File: config.mk
export PLATFORM = asap7
export DESIGN_NAME = rv_fetch_buffer
export DESIGN_NICKNAME = d
export VERILOG_FILES = /design/src/rtl/rv_fetch_pkg.sv /design/src/rtl/rv_sync_fifo.sv /design/src/rtl/rv_fetch_buffer.sv
export SDC_FILE = /design/constraint.sdc
export NUM_CORES = 1
export LEC_CHECK = 0
export ABC_AREA = 1
export BUFFER_PORTS_ARGS = -buffer_cell BUFx4_ASAP7_75t_R
export CORE_MARGIN = 1.5
export CORE_UTILIZATION = 50
export CORNER = BC
export DETAILED_ROUTE_END_ITERATION = 10
export PLACE_DENSITY = 0.72
export RECOVER_POWER = 50
export SLEW_MARGIN = 30
export SYNTH_ARGS = -nofsm -noshare
export SYNTH_HDL_FRONTEND = slang
export SYNTH_SLANG_ARGS = --single-unit
File: constraint.sdc
# times in ps, capacitances in fF
create_clock -name clk_i -period 180 [get_ports clk_i]
set_input_delay 9 -clock clk_i [delete_from_list [all_inputs] [get_ports clk_i]]
set_output_delay 9 -clock clk_i [all_outputs]
set_load 3 [all_outputs]
File: src/rtl/rv_fetch_pkg.sv
// rtl/rv_fetch_pkg.sv - shared types and constants for the instruction fetch buffer
package rv_fetch_pkg;

    typedef struct packed {
        logic [31:0] pc;
        logic [31:0] instr;
    } fetch_entry_t;

    localparam int INSTR_BYTES = 4;
    localparam logic [31:0] NOP_INSTR = 32'h0000_0013;

endpackage

File: src/rtl/rv_sync_fifo.sv
// rtl/rv_sync_fifo.sv - synchronous FIFO with flush and occupancy count, no bypass
module rv_sync_fifo
    import rv_fetch_pkg::*;
#(
    parameter int DEPTH = 4,
    parameter type entry_t = fetch_entry_t,
    localparam int PTR_W = $clog2(DEPTH),
    localparam int CNT_W = $clog2(DEPTH + 1)
) (
    input  logic             clk_i,
    input  logic             rst_ni,
    input  logic             flush_i,
    input  logic             push_i,
    input  entry_t           push_data_i,
    input  logic             pop_i,
    output entry_t           head_o,
    output logic [CNT_W-1:0] count_o
);

    entry_t           mem [DEPTH];
    logic [PTR_W-1:0] wr_ptr;
    logic [PTR_W-1:0] rd_ptr;
    logic [CNT_W-1:0] count;

    // Pointers wrap naturally because DEPTH is a power of two; flush wins over push/pop.
    always_ff @(posedge clk_i or negedge rst_ni) begin
        if (!rst_ni) begin
            wr_ptr <= '0;
            rd_ptr <= '0;
            count  <= '0;
            for (int i = 0; i < DEPTH; i++) begin
                mem[i] <= '0;
            end
        end else if (flush_i) begin
            wr_ptr <= '0;
            rd_ptr <= '0;
            count  <= '0;
        end else begin
            if (push_i) begin
                mem[wr_ptr] <= push_data_i;
                wr_ptr      <= wr_ptr + 1'b1;
            end
            if (pop_i) begin
                rd_ptr <= rd_ptr + 1'b1;
            end
            case ({push_i, pop_i})
                2'b10:   count <= count + 1'b1;
                2'b01:   count <= count - 1'b1;
                default: count <= count;
            endcase
        end
    end

    assign head_o  = mem[rd_ptr];
    assign count_o = count;

endmodule

File: src/rtl/rv_fetch_buffer.sv
// rtl/rv_fetch_buffer.sv - fetch PC, ICCM read issue and instruction FIFO; RV_FETCH_BYPASS_EN adds empty-FIFO forwarding
module rv_fetch_buffer
    import rv_fetch_pkg::*;
#(
    parameter int          DEPTH    = 4,
    parameter int          ADDR_W   = 8,
    parameter logic [31:0] RESET_PC = 32'h0000_0000
) (
    input  logic              clk_i,
    input  logic              rst_ni,
    output logic              mem_en_o,
    output logic [ADDR_W-1:0] mem_addr_o,
    input  logic [31:0]       mem_rdata_i,
    output logic              instr_valid_o,
    input  logic              instr_ready_i,
    output logic [31:0]       instr_o,
    output logic [31:0]       pc_o,
    input  logic              redirect_i,
    input  logic [31:0]       redirect_pc_i
);

    localparam int CNT_W = $clog2(DEPTH + 1);

    logic [31:0]      fetch_pc;
    logic [31:0]      inflight_pc;
    logic             inflight;
    logic [31:0]      redirect_aligned;
    logic [CNT_W-1:0] count;
    logic [CNT_W:0]   occupancy;
    logic             issue;
    logic             resp_ok;
    logic             fifo_valid;
    logic             fifo_pop;
    logic             push;
    fetch_entry_t     head;
    fetch_entry_t     push_entry;

    // Credit counts the read in flight but not a same-cycle pop, keeping ready off the enable path.
    assign occupancy        = {1'b0, count} + {{CNT_W{1'b0}}, inflight};
    assign issue            = rst_ni && !redirect_i && (occupancy < (CNT_W + 1)'(DEPTH));
    assign mem_en_o         = issue;
    assign mem_addr_o       = fetch_pc[ADDR_W+1:2];
    assign redirect_aligned = redirect_pc_i & ~32'h0000_0003;
    assign resp_ok          = inflight && !redirect_i;
    assign fifo_valid       = (count != '0);
    assign fifo_pop         = fifo_valid && instr_ready_i;
    assign push_entry       = '{pc: inflight_pc, instr: mem_rdata_i};

`ifdef RV_FETCH_BYPASS_EN
    logic bypass;
    assign bypass        = !fifo_valid && resp_ok;
    assign instr_valid_o = fifo_valid || bypass;
    assign instr_o       = bypass ? mem_rdata_i : head.instr;
    assign pc_o          = bypass ? inflight_pc : head.pc;
    assign push          = resp_ok && !(bypass && instr_ready_i);
`else
    assign instr_valid_o = fifo_valid;
    assign instr_o       = head.instr;
    assign pc_o          = head.pc;
    assign push          = resp_ok;
`endif

    // Fetch PC and in-flight tracking; a redirect squashes the outstanding read.
    always_ff @(posedge clk_i or negedge rst_ni) begin
        if (!rst_ni) begin
            fetch_pc    <= RESET_PC;
            inflight    <= 1'b0;
            inflight_pc <= '0;
        end else if (redirect_i) begin
            fetch_pc <= redirect_aligned;
            inflight <= 1'b0;
        end else if (issue) begin
            inflight    <= 1'b1;
            inflight_pc <= fetch_pc;
            fetch_pc    <= fetch_pc + 32'(INSTR_BYTES);
        end else begin
            inflight <= 1'b0;
        end
    end

    rv_sync_fifo #(
        .DEPTH   (DEPTH),
        .entry_t (fetch_entry_t)
    ) u_fifo (
        .clk_i       (clk_i),
        .rst_ni      (rst_ni),
        .flush_i     (redirect_i),
        .push_i      (push),
        .push_data_i (push_entry),
        .pop_i       (fifo_pop),
        .head_o      (head),
        .count_o     (count)
    );

endmodule

== After elaboration in Yosys (flattened, before gate mapping) ==
Index checks and enable logic that the tools add are counted.
Storage, ports and cells
  logic and storage cells: 58
  register bits: 328
  input port bits: 68
  output and inout port bits: 74
Cells by class
  add/sub/neg operators: 6
  multiplexer cells: 16
  equality and inequality tests: 2
  reductions and logical operators: 13
  bitwise gates (word level): 3
  $lt $le $gt $ge: 4
Operators by type and width (count)
  bitwise mux 256 bit: 1
  two-way mux 64 bit: 3
  binary-select mux 64 bit (select 2 bit): 1
  demux 64 bit (select 2 bit): 1
  two-way mux 32 bit: 2
  adder 32 x 3 -> 32 bit (second input constant): 1
  two-way mux 2 bit: 4
  >= comparator 3 bit (second input constant): 2
  NOT 2 -> 3 bit: 2
  case mux 3 bit (2 select lines): 1
  nonzero test 2 bit: 3
  nonzero test 3 bit: 2
  logical AND 1 bit: 5
  adder 2 x 1 -> 2 bit (second input constant): 2
  adder 3 x 1 -> 4 bit: 1
  less-than comparator 4 x 3 -> 1 bit (second input constant): 1
  AND reduction 2 bit: 2
  adder 3 x 1 -> 3 bit (second input constant): 1
  less-than comparator 3 x 1 -> 1 bit (second input constant): 1
  two-way mux 3 bit: 1
  subtractor 3 x 1 -> 3 bit (second input constant): 1
  == test 2 x 1 -> 1 bit (second input constant): 1
  == test 2 bit (second input constant): 1
  two-way mux 1 bit: 2
  other kinds (2): 2

== Longest topological paths before layout ==
Gate-level depths: netlist of run 1.
  depth after elaboration: 6
  depth in mapped cells: 9
  mapped depth without buffers: 7

== Hierarchy ==
Synthesis of run 1 repeated with hierarchy kept, for this count alone.
Unflattened totals
  cells, all modules: 1682
  area, all modules: 250.674 um2
By module, submodules not included
  rv_sync_fifo: cells an instance 1241, instances 1, sequential area each 99.698 um2, area each 192.354 um2
  rv_fetch_buffer: cells an instance 441, instances 1, sequential area each 23.124 um2, area each 58.320 um2

== Worst setup path after synthesis of run 1 ==
OpenSTA, ideal clock, no wires.
  kind: register to register
  from: reg inflight
  to: reg u_fifo.mem[216] (netlist name)
  slack: -10.3 ps
  period minus slack after synthesis: 190.3 ps
  setup time: 14.7 ps
  stages on the path, launching flop included: 7
  data required time: 165.3 ps
  arrival: 175.7 ps
  buffers on the path: 2
  path through: DFFASRHQNx1 > NOR2x1 > AND2x4 > NAND2x1 > BUFx6f > BUFx2 > OA21x2
Between the ends
  word-level cells in the longest chain between the ends: 2
Ends and longest elaborated chain
  start, declared: RTL line rv_fetch_buffer.sv:26  | logic inflight;
  start signal, assigned: RTL line rv_fetch_buffer.sv:67  | inflight <= 1'b0;
  start signal, assigned: RTL line rv_fetch_buffer.sv:71  | inflight <= 1'b0;
  start signal, assigned: RTL line rv_fetch_buffer.sv:73  | inflight <= 1'b1;
  logical AND 1 bit: RTL line rv_fetch_buffer.sv:44  | assign resp_ok = inflight && !redirect_i;
  AND reduction 2 bit (no source line)
  end signal, assigned by index: RTL line rv_sync_fifo.sv:40  | mem[wr_ptr] <= push_data_i;
  end, declared: RTL line rv_sync_fifo.sv:20  | entry_t mem [DEPTH];
Every way passes these cells.
A chain may end at the register's enable or synchronous reset.

== Final worst setup path of run 1 ==
  from: reg u_fifo.rd_ptr[0]
  to: out pc_o[28]
Between the ends
  word-level cells in the longest chain between the ends: 4
Ends and longest elaborated chain
  start, declared: RTL line rv_sync_fifo.sv:22  | logic [PTR_W-1:0] rd_ptr;
  start signal, assigned: RTL line rv_sync_fifo.sv:44  | rd_ptr <= rd_ptr + 1'b1;
  NOT 2 -> 3 bit (implied by the code): RTL line rv_sync_fifo.sv:54  | assign head_o = mem[rd_ptr];
  binary-select mux 64 bit (select 2 bit): RTL line rv_sync_fifo.sv:54
  two-way mux 64 bit (implied by the code) (2 in series): RTL line rv_sync_fifo.sv:54
  end, declared: RTL line rv_fetch_buffer.sv:17  | output logic [31:0] pc_o,
Every way passes these cells. The select of a mux whose other input is x is not followed.

==> flow_summary.yaml, run 1 <==
drt:
  final_antenna_net_count: 0
  route.final.wire_length_mm: 6.102
  routed_via_count: 18570
  detailedRoute.firstIterationViolations: 289
  detail_route.first_pass.iterations: 4
  routedWlPerCell_um: 2.295
  viasPerCell: 6.983
  post-route-drc-count: 0
yosys:
  synthXorXnorAreaFrac_pct: 1.074
  count_of_distinct_cell_types_in_the_synthesized_netlist: 33
  fraction_of_the_mapped_netlist_area_in_compound_gates_pct: 24.51
  synth_top_area_cell: "DFFASRHQNx1_ASAP7_75t_R"
  synthAdderAreaFrac_pct: 0
  flop_and_latch_count_out_of_synthesis: 316
  async_flop_share_pct: 100.0
  yosys-top-cells-area: "DFFASRHQNx1_ASAP7_75t_R 50%, AO21x1_ASAP7_75t_R 13%, NAND2x1_ASAP7_75t_R 11%"
  largest_family_of_logic_cells_by_synthesized_area: "compound AO/OA/AOI/OAI gates"
  warnings_from_yosys: 1
  syn_area_um2: 238.9
  seq_area_frac_synth_pct: 50.15
  synthesis.area_per_instance_um2: 0.1466
  synthCells: 1629
  most_frequent_cell_after_synthesis: "AO21x1_ASAP7_75t_R"
  synth_top_cell_area_share_pct: 50.15
  synth_simple_gate_area_share_pct: 18.70
  synth-main-ff-cell: "DFFASRHQNx1_ASAP7_75t_R"
  synth_commonest_cells: "345 x AO21x1_ASAP7_75t_R, 316 x DFFASRHQNx1_ASAP7_75t_R, 309 x NAND2x1_ASAP7_75t_R"
clock_tree:
  tritoncts: "built"
  clockRootBuffer: "BUFx8_ASAP7_75t_R"
  worst_skew_pair.late_latency_ps: 70
  ctsLongestPathBuffers: 3
  cts.reportedPaths.clkPinSlew_ps: 14
  htree_num_levels: 1
  clkSinkCount: 316
  cts_buffers: 18
critical_path:
  setup.worst_path.class: "flop to output port"
  critical_path.slowest_cell: "DFFASRHQNx1_ASAP7_75t_R"
  timing.reg2reg.setup_slack_ps: -20
  timing.critical_path.required_ps: 171
  worstReg2RegEnd: "u_fifo.mem[6]"
  timing.critical_path.cells: "BUFx3 > INVx5 > BUFx12f > BUFx12f > AO21x1 > AO21x1 > NAND2x1 > BUFx4f"
  reg2reg_depth: 7
  critical_path.reg2reg.startpoint: "inflight"
  critical_path_capture_point_type: "output port"
  worstSetupStartpointType: "flop"
  critical_path.n_buffers_inverters: 5
  critical-path-top-delay-family: "buffers and inverters"
  slowest_delay_ps: 43
  cp_max_fo: 8
  worst_endpoint_data_arrival_time_ps: 234
timing:
  finalClockSkew_ps: 7.978
  final-hold-violation-count: 0
  setup_total_negative_slack_ps: -5494
  setup_repair_after_global_routing_missed_its_margin: "true"
  period_share_pct: 135.2
  final_max_slew_viol_count: 0
  layout_min_cycle_time_ps: 243.3
  max_clock_freq_mhz: 4110
  tightest_slew_ps: 187.3
  finalSetupViolCount: 308
  max-slew-margin-rel_pct: 41.48
  fin_ws_ps: -63.33
floorplan:
  placementRows: 80
  floorplan.initialDensity_pct: 50.69
  die-height_um: 24.86
  design.portCount: 142
  area_of_the_core_region_um2: 471.2
  die_x_um: 24.86
  dieArea_um2: 617.8
layout:
  design.final.nets: 2555
  diodes: 0
  layout_area_growth_over_synthesis_pct: 40.80
  post-route-util_pct: 71.37
  drive_gt1_share_pct: 42.90
run_status:
  run_status: "finished with violations"
  violations_in_the_final_reports: "setup timing"
global_route:
  maximum_number_of_pins_on_one_net_before_global_route_repair: 127
  grt-ovfl-total: 0
  use_m3_pct: 23.16
  vias_in_the_first_global_route: 16520
  globalRouteTotalUtil_pct: 10.70
  m2_usage_pct: 25.64
  wire_length_of_the_first_global_routing_pass_mm: 8.795
  globalRoutem4Util_pct: 1.905
  busiest_grt_layer: "M2"
pwr:
  power_density_nw_per_um2: 37220
  ir_worst_vdd_v: 0.02083
  p_leak_nw: 215.2
hold_path:
  holdCritStartpoint: "redirect_pc_i[24]"
  min_to: "fetch_pc[24]"
  min_delay_worst_type: "input port to flop"
  holdPathStages: 8
job:
  drv_cap: 0
placed_design:
  numPortBuffers: 137
  dp.final_hpwl_mm: 3.471
  gpl.final_weighted_congestion: 0.5343
-- cell families after synthesis --
kind of cell    Yosys count
simple gates            497
compound gates          607
xor+xnor                 16
buf+inv                 191
flops                   316
other cells               2
-- registers in the layout, summed over array words and instances (netlist names) --
signal,cells
u_fifo.count_o,3
u_fifo.mem,248
fetch_pc,30
u_fifo.rd_ptr,2
inflight_pc,30
inflight,1
u_fifo.wr_ptr,2
-- metrics by stage --
step                hold slack [ps]  setup slack [ps]  power (mW)  instance area, um^2  instances
floorplan                    -7.904            -6.284       8.177                256.4       1945
global placement              28.00            -3.522       9.411                278.5       2256
detailed placement            28.27            -3.320       9.467                278.5       2256
CTS                          0.3431            -64.02       12.05                314.7       2584
global route                 0.9042            -70.35       12.87                336.3       2659
finish                        2.010            -63.33       12.52                336.3       2659
-- cells in the final DEF (no fill, tap or decap), types with 6 or more instances in the layout --
cell and n:
AND3x1_ASAP7_75t_R 12, NOR2x1_ASAP7_75t_R 97, AOI21x1_ASAP7_75t_R 23, BUFx12f_ASAP7_75t_R 62, XOR2x2_ASAP7_75t_R 14, OAI21x1_ASAP7_75t_R 42
BUFx4_ASAP7_75t_R 74, DFFASRHQNx1_ASAP7_75t_R 316, BUFx6f_ASAP7_75t_R 67, BUFx8_ASAP7_75t_R 8, BUFx2_ASAP7_75t_R 251, NAND2x1_ASAP7_75t_R 190
NOR2x2_ASAP7_75t_R 40, BUFx3_ASAP7_75t_R 102, TIEHIx1_ASAP7_75t_R 316, NAND3x1_ASAP7_75t_R 7, OA21x2_ASAP7_75t_R 181, AND2x2_ASAP7_75t_R 15
OR2x2_ASAP7_75t_R 8, BUFx16f_ASAP7_75t_R 18, AOI22x1_ASAP7_75t_R 12, AO21x1_ASAP7_75t_R 345, BUFx4f_ASAP7_75t_R 82, INVx1_ASAP7_75t_R 59
NAND2x2_ASAP7_75t_R 120, INVx2_ASAP7_75t_R 6
-- how the worst max path moves through the flow --
stage,slack [ps],start,endpoint,cells after the start
final,-63,u_fifo.rd_ptr[0],pc_o[28],8
after global routing,-70,u_fifo.rd_ptr[0],pc_o[28],8
after CTS,-64,u_fifo.rd_ptr[0],pc_o[28],8
after detailed placement,-3,inflight,u_fifo.mem[40],5
after global placement,-4,inflight,u_fifo.mem[37],5
after floorplan,-6,inflight,u_fifo.mem[67],7
-- layer usage --
layer	wire length [um]	share of wire (%)	up-vias
M1	-	-	6752
M2	2083	34	10510
M3	3273	54	1221
M4	655	11	83
M5	89	1.5	0
M6	0	0	0
M7	0	0	-
-- worst register-to-register path, stage by stage, from the launching register on --
cell	delay (ps)
DFFASRHQNx1_ASAP7_75t_R	44
BUFx3_ASAP7_75t_R	20
OR4x2_ASAP7_75t_R	36
BUFx6f_ASAP7_75t_R	19
BUFx6f_ASAP7_75t_R	20
BUFx12f_ASAP7_75t_R	15
NAND2x2_ASAP7_75t_R	13
OA21x2_ASAP7_75t_R	17
-- where the power goes --
part | switching, mW | internal, mW
logic | 2.56 | 3.27
registers | 0.841 | 3.77
clock network | 0.960 | 1.11
total | 4.37 | 8.15
-- cell type report --
class	instances	area (um^2)
well taps	160	4.666
inverters	71	3.689
fillers	2202	134.9
tie cells	318	13.91
flip-flops and latches	316	119.8
repair inverters	1	0.07290
clock buffers	27	7.071
repair buffers	639	70.95
multi-input cells	1122	115.5
clock inverters	5	0.6853
-- what timing repair did --
| action | CTS | global route |
|---|---|---|
| endpoints found under the setup margin | 136 | 309 |
| cloned | 20 | 35 |
| endpoints found under the hold margin | 437 | 2 |
| gates resized for setup | 153 | 276 |
| pin swaps | 28 | 40 |
| setup buffers | 34 | 42 |
| hold buffers | 243 | 1 |
No activity file was read; power rests on OpenSTA's default activity.
==> run 2: changes to the inputs <==
--- a/config.mk
+++ b/config.mk
@@ -8,10 +8,10 @@
 export ABC_AREA = 1
 export BUFFER_PORTS_ARGS = -buffer_cell BUFx4_ASAP7_75t_R
 export CORE_MARGIN = 1.5
-export CORE_UTILIZATION = 50
+export CORE_UTILIZATION = 25
 export CORNER = BC
 export DETAILED_ROUTE_END_ITERATION = 10
-export PLACE_DENSITY = 0.72
+export PLACE_DENSITY = 0.42
 export RECOVER_POWER = 50
 export SLEW_MARGIN = 30
 export SYNTH_ARGS = -nofsm -noshare
==> run 2 against run 1 <==
The run ends with slew limit, setup timing unresolved. Register-to-register slack is essentially flat. Cell count is 6.8% higher. Combinational power grew 0.7%. Die area increased by 86%. Via count down 1.9%. Utilization is 35 points lower.
==> flow_summary.yaml, run 2 (synthesis results as in run 1) <==
drt:
  final_antenna_net_count: 0
  routedWlPerCell_um: 2.412
  route.final.wire_length_mm: 6.851
  post-route-drc-count: 0
  detail_route.first_pass.iterations: 4
  routed_via_count: 18220
  viasPerCell: 6.415
  detailedRoute.firstIterationViolations: 301
critical_path:
  worst_endpoint_data_arrival_time_ps: 238
  worstSetupStartpointType: "flop"
  cp_max_fo: 7
  critical_path.n_buffers_inverters: 4
  setup.worst_path.class: "flop to output port"
  critical_path.reg2reg.startpoint: "u_fifo.count_o[0]"
  critical_path.slowest_cell: "DFFASRHQNx1_ASAP7_75t_R"
  timing.critical_path.cells: "BUFx6f > BUFx12f > BUFx6f > AO21x1 > AO21x1 > NAND2x1 > BUFx4f"
  timing.critical_path.required_ps: 171
  critical-path-top-delay-family: "buffers and inverters"
  timing.critical_path.depth: 7
  critical_path_capture_point_type: "output port"
  timing.reg2reg.setup_slack_ps: -19
  slowest_delay_ps: 42
  reg2reg_depth: 9
  worstReg2RegEnd: "fetch_pc[30]"
global_route:
  grt-ovfl-total: 0
  vias_in_the_first_global_route: 16900
  globalRouteTotalUtil_pct: 6.574
  wire_length_of_the_first_global_routing_pass_mm: 9.766
  maximum_number_of_pins_on_one_net_before_global_route_repair: 121
pwr:
  seq_power_share_pct: 36.1
  p_comb_share_pct: 46.0
  power_density_nw_per_um2: 36680
  p_leak_nw: 226.2
  netSwitchingFraction_pct: 34.79
  internal_power_mw: 8.322
  power_switching_mw: 4.441
  pwr-share-clk_pct: 17.9
  post-layout-total-power_mw: 12.76
  ir_worst_vdd_v: 0.009715
timing:
  setup_repair_after_global_routing_missed_its_margin: "true"
  final-hold-violation-count: 0
  period_share_pct: 137.1
  layout_min_cycle_time_ps: 246.8
  tightest_slew_ps: 349.2
  finalSetupViolCount: 382
  finalClockSkew_ps: 6.067
  max_clock_freq_mhz: 4052
  max-slew-margin-rel_pct: -9.117
  final_max_slew_viol_count: 51
  fin_ws_ps: -66.79
job:
  drv_cap: 0
floorplan:
  area_of_the_core_region_um2: 950.7
  placementRows: 114
  floorplan.initialDensity_pct: 25.12
  die-height_um: 33.91
  dieArea_um2: 1150
  die_x_um: 33.91
  design.portCount: 142
hold_path:
  min_delay_worst_type: "input port to flop"
  holdPathStages: 6
  holdCritStartpoint: "mem_rdata_i[4]"
  min_to: "u_fifo.mem[132]"
layout:
  highest_count_cells_in_the_layout_ignoring_fill_and_taps: "345 x AO21x1_ASAP7_75t_R, 316 x DFFASRHQNx1_ASAP7_75t_R, 316 x TIEHIx1_ASAP7_75t_R, 282 x BUFx2_ASAP7_75t_R, 181 x OA21x2_ASAP7_75t_R"
  layout_area_growth_over_synthesis_pct: 45.68
  largest-register: "u_fifo.mem"
  final_common_cell: "AO21x1_ASAP7_75t_R"
  post-route-util_pct: 36.60
  biggestRegsByFlops: "u_fifo.mem x248, fetch_pc x30, inflight_pc x30"
  drive_gt1_share_pct: 45.26
  diodes: 0
  design.final.nets: 2608
  largest_register_ffs: 248
placed_design:
  pre_cts_ws_ps: -10.05
  numPortBuffers: 137
  gpl.final_weighted_congestion: 0.5341
  dp.final_hpwl_mm: 4.253
clock_tree:
  clockRootBuffer: "BUFx8_ASAP7_75t_R"
  cts_buffers: 20
  tritoncts: "built"
  worst_skew_pair.late_latency_ps: 71
  htree_num_levels: 1
  ctsLongestPathBuffers: 3
  cts.reportedPaths.clkPinSlew_ps: 14
  clkSinkCount: 316
run_status:
  run_status: "finished with violations"
  violations_in_the_final_reports: "slew limit, setup timing"
-- run 2: layout make-up --
| type | instances | area [um^2] |
|---|---|---|
| Tie cell | 318 | 13.91 |
| Timing Repair inverter | 2 | 0.1312 |
| Timing Repair Buffer | 689 | 75.95 |
| Fill cell | 4568 | 602.8 |
| Tap cell | 286 | 8.340 |
| Sequential cell | 316 | 119.8 |
| Clock inverter | 7 | 1.064 |
| Clock buffer | 29 | 7.873 |
| Multi-Input combinational cell | 1122 | 117.3 |
| Inverter | 71 | 3.616 |
-- run 2: metal layers --
metal,share of wire [%],wire (um),global-route usage [%],vias to the layer above
M3,48,3303,13.17,654
M6,0,0,0,0
M4,5.6,384,1.335,90
M7,0,0,0,-
M2,45,3049,16.68,10610
M1,-,-,-,6861
M5,1.7,114,0.7666,0
-- run 2: stage by stage --
| step | hold WS [ps] | setup TNS (ps) | instances | cell area (um^2) |
|---|---|---|---|---|
| global placement | 28.04 | -216.2 | 2408 | 285.7 |
| detailed placement | 28.17 | -279.6 | 2408 | 285.7 |
| finish | 6.790 | -7062 | 2840 | 348.0 |
| floorplan | -7.904 | -484.6 | 1945 | 256.4 |
| global route | 2.080 | -9682 | 2840 | 348.0 |
| CTS | 0.2487 | -5180 | 2771 | 327.6 |
-- run 2: timing repair --
| action | CTS | global route |
|---|---|---|
| endpoints found under the hold margin | 481 | 5 |
| setup buffers | 46 | 37 |
| hold buffers | 272 | 1 |
| gates cloned | 13 | 36 |
| resized for setup | 186 | 265 |
| pin swaps | 47 | 44 |
| setup endpoints to repair | 128 | 360 |
-- run 2: worst max-delay path by stage --
stage                          start              to  slack [ps]
floorplan                   inflight  u_fifo.mem[67]          -6
global placement    u_fifo.rd_ptr[0]     instr_o[13]          -9
detailed placement  u_fifo.rd_ptr[0]     instr_o[11]         -10
CTS                 u_fifo.rd_ptr[0]        pc_o[17]         -72
global route        u_fifo.rd_ptr[0]        pc_o[17]         -77
finish              u_fifo.rd_ptr[0]        pc_o[18]         -67
-- run 2: power groups by stage --
stage               clock network (mW)  logic, mW  registers, mW
floorplan                            0       3.71           4.47
global placement                     0       5.09           4.56
detailed placement                   0       5.10           4.56
CTS                               2.33       5.63           4.51
global route                      2.41       6.15           4.66
finish                            2.29       5.87           4.60
-- run 2: worst register-to-register path, delay by kind of cell, from the launching register on --
family / cells / stage delay [ps]
buf+inv: 3 / 58
compound gates: 3 / 46
flops: 1 / 43
simple gates: 3 / 39
==> run 3: changes to the inputs <==
--- a/config.mk
+++ b/config.mk
@@ -11,7 +11,7 @@
 export CORE_UTILIZATION = 25
 export CORNER = BC
 export DETAILED_ROUTE_END_ITERATION = 10
-export PLACE_DENSITY = 0.42
+export PLACE_DENSITY = 0.41
 export RECOVER_POWER = 50
 export SLEW_MARGIN = 30
 export SYNTH_ARGS = -nofsm -noshare
==> constraint.sdc (replaced) <==
# times in ps, capacitances in fF
create_clock -name clk_i -period 265 [get_ports clk_i]
set_input_delay 13.25 -clock clk_i [delete_from_list [all_inputs] [get_ports clk_i]]
set_output_delay 13.25 -clock clk_i [all_outputs]
set_load 3 [all_outputs]
==> run 3 against run 2 <==
The run ends with capacitance limit, slew limit unresolved. Clock-buffer cell count decreased by 3. Sequential share of layout area grew 5.4 points. Critical path depth fell by 2. Via count fell by 4.9%. Clock skew rose by 1.5 ps. Design area shrank 14%. Critical path type unchanged.
==> flow_summary.yaml, run 3 (synthesis results as in run 1) <==
run_status:
  run_status: "finished with violations"
  violations_in_the_final_reports: "capacitance limit, slew limit"
pwr:
  p_leak_nw: 156.7
  ir_worst_vdd_v: 0.006818
  post-layout-total-power_mw: 8.041
  power_density_nw_per_um2: 26720
drt:
  m4RoutedLength_um: 339
  route.final.wire_length_mm: 6.291
  detail_route.first_pass.iterations: 3
  detailedRoute.firstIterationViolations: 282
  post-route-drc-count: 0
  wl_m3_mm: 2.985
  viasPerCell: 6.629
  wl_m2_mm: 2.858
  routedWlPerCell_um: 2.407
  routed_via_count: 17330
  final_antenna_net_count: 0
layout:
  layout_area_growth_over_synthesis_pct: 26.00
  diodes: 0
  biggestRegsByFlops: "u_fifo.mem x248, fetch_pc x30, inflight_pc x30"
  filler_cell_count: 4505
  largest_register_ffs: 248
  design.final.nets: 2383
  drive_gt1_share_pct: 31.83
  largest-register: "u_fifo.mem"
  highest_count_cells_in_the_layout_ignoring_fill_and_taps: "345 x AO21x1_ASAP7_75t_R, 316 x DFFASRHQNx1_ASAP7_75t_R, 316 x TIEHIx1_ASAP7_75t_R, 308 x NAND2x1_ASAP7_75t_R, 290 x BUFx2_ASAP7_75t_R"
  final_common_cell: "AO21x1_ASAP7_75t_R"
  final_cell_count_no_fill: 2614
floorplan:
  design.portCount: 142
  placementRows: 114
  die-height_um: 33.91
  area_of_the_core_region_um2: 950.7
  dieArea_um2: 1150
  die_x_um: 33.91
  floorplan.initialDensity_pct: 25.12
critical_path:
  timing.critical_path.cells: "BUFx6f > BUFx4 > AO21x1 > NAND2x1 > BUFx4"
  critical_path.slowest_cell: "DFFASRHQNx1_ASAP7_75t_R"
  cp_common_cell: "BUFx4_ASAP7_75t_R"
  slowest_delay_ps: 43
  timing.critical_path.required_ps: 252
  critical_path.n_buffers_inverters: 3
  setup.worst_path.class: "flop to output port"
  worstSetupStartpointType: "flop"
  cp_max_fo: 34
  worst_endpoint_data_arrival_time_ps: 242
  critical-path-top-delay-family: "buffers and inverters"
  critical_path_capture_point_type: "output port"
placed_design:
  dp.cells: 2279
  numPortBuffers: 137
  pre_cts_ws_ps: 42.48
  dp.final_hpwl_mm: 3.695
  gpl.final_weighted_congestion: 0.5288
timing:
  finalClockSkew_ps: 7.592
  setup_repair_after_global_routing_missed_its_margin: "true"
  period_share_pct: 96.15
  fin_ws_ps: 10.21
  final_max_slew_viol_count: 213
  tightest_slew_ps: 427.1
  fin_hold_ws_ps: 5.270
  max-slew-margin-rel_pct: -33.46
  layout_min_cycle_time_ps: 254.8
  final-hold-violation-count: 0
  max_clock_freq_mhz: 3925
  finalSetupViolCount: 0
job:
  drv_cap: 1
clock_tree:
  clockRootBuffer: "BUFx8_ASAP7_75t_R"
  ctsLongestPathBuffers: 3
  htree_num_levels: 1
  clkSinkCount: 316
  worst_skew_pair.late_latency_ps: 70
  tritoncts: "built"
  cts_buffers: 20
  cts.reportedPaths.clkPinSlew_ps: 16
global_route:
  maximum_number_of_pins_on_one_net_before_global_route_repair: 123
  wire_length_of_the_first_global_routing_pass_mm: 9.334
  globalRouteTotalUtil_pct: 6.312
  grt-ovfl-total: 0
  vias_in_the_first_global_route: 15820
hold_path:
  min_delay_worst_type: "input port to flop"
==> run 3: cell types whose count changed in the layout (fill, tap and decap cells not counted), sizes merged <==
cell     previous run  this run
AND3               15        13
BUF               718       493
INV                78        81
CKINVDC             2         0
==> run 3: worst min-delay path: stages <==
cell and delay [ps]:
BUFx2_ASAP7_75t_R 10, BUFx4_ASAP7_75t_R 17, BUFx2_ASAP7_75t_R 13, NAND2x1_ASAP7_75t_R 6
BUFx2_ASAP7_75t_R 13, OAI21x1_ASAP7_75t_R 5, AOI21x1_ASAP7_75t_R 6, OAI21x1_ASAP7_75t_R 5
==> run 3: worst paths after layout <==
| kind | slack (ps) | to | startpoint | cells past startpoint |
|---|---|---|---|---|
| max in group asynchronous | 71 | u_fifo.mem[133] | rst_ni | 7 |
| min in group asynchronous | 15 | u_fifo.mem[22] | rst_ni | 6 |
| worst min register to register | 39 | u_fifo.mem[124] | u_fifo.mem[124] | 1 |
| worst max register to register | 11 | u_fifo.mem[217] | inflight | 6 |
| worst max-delay path | 10 | instr_o[16] | u_fifo.rd_ptr[0] | 5 |
| worst min-delay path | 5 | fetch_pc[28] | redirect_pc_i[28] | 8 |
==> run 3: final cells by class <==
cell class | instances | area (um^2) | area share (%)
Timing Repair inverter | 1 | 0.05832 | 0.01938
Clock inverter | 9 | 0.9185 | 0.3052
Clock buffer | 26 | 7.071 | 2.349
Sequential cell | 316 | 119.8 | 39.80
Inverter | 71 | 3.353 | 1.114
Timing Repair Buffer | 467 | 41.63 | 13.83
Tap cell | 286 | 8.340 | 2.771
Multi-Input combinational cell | 1120 | 105.9 | 35.19
Tie cell | 318 | 13.91 | 4.621
==> run 3: power by group <==
group	total [mW]	switching [mW]	internal [mW]	leakage, nW
combinational	3.51	1.64	1.88	110
sequential	3.04	0.469	2.57	38.6
clock	1.48	0.715	0.770	7.71
total	8.04	2.82	5.22	157
==> run 3: routing by layer <==
metal | vias up | global-route usage [%] | part of all wire (%)
M7 | - | 0 | 0
M6 | 0 | 0 | 0
M5 | 0 | 0.7563 | 1.7
M4 | 79 | 1.152 | 5.4
M3 | 647 | 12.56 | 47
M2 | 10190 | 16.20 | 45
M1 | 6407 | - | -
==> run 3: timing repair <==
item / 4_1_cts / 5_1_grt
endpoints found under the hold margin: 350 / 0
cloned: 3 / 4
resized for setup: 38 / 22
hold buffers: 284 / 0
setup endpoints to repair: 63 / 55
setup buffers: 4 / 6
pin swaps: 13 / 39
==> run 3: per-stage QoR <==
step | util (%) | setup TNS, ps | instance area, um^2
after detailed placement | 28.33 | 0 | 269.4
after global routing | 31.66 | -5.252 | 301.0
after CTS | 31.51 | -23.66 | 299.6
after global placement | 28.33 | 0 | 269.4
final | 31.66 | 0 | 301.0
after floorplan | - | 0 | 252.7
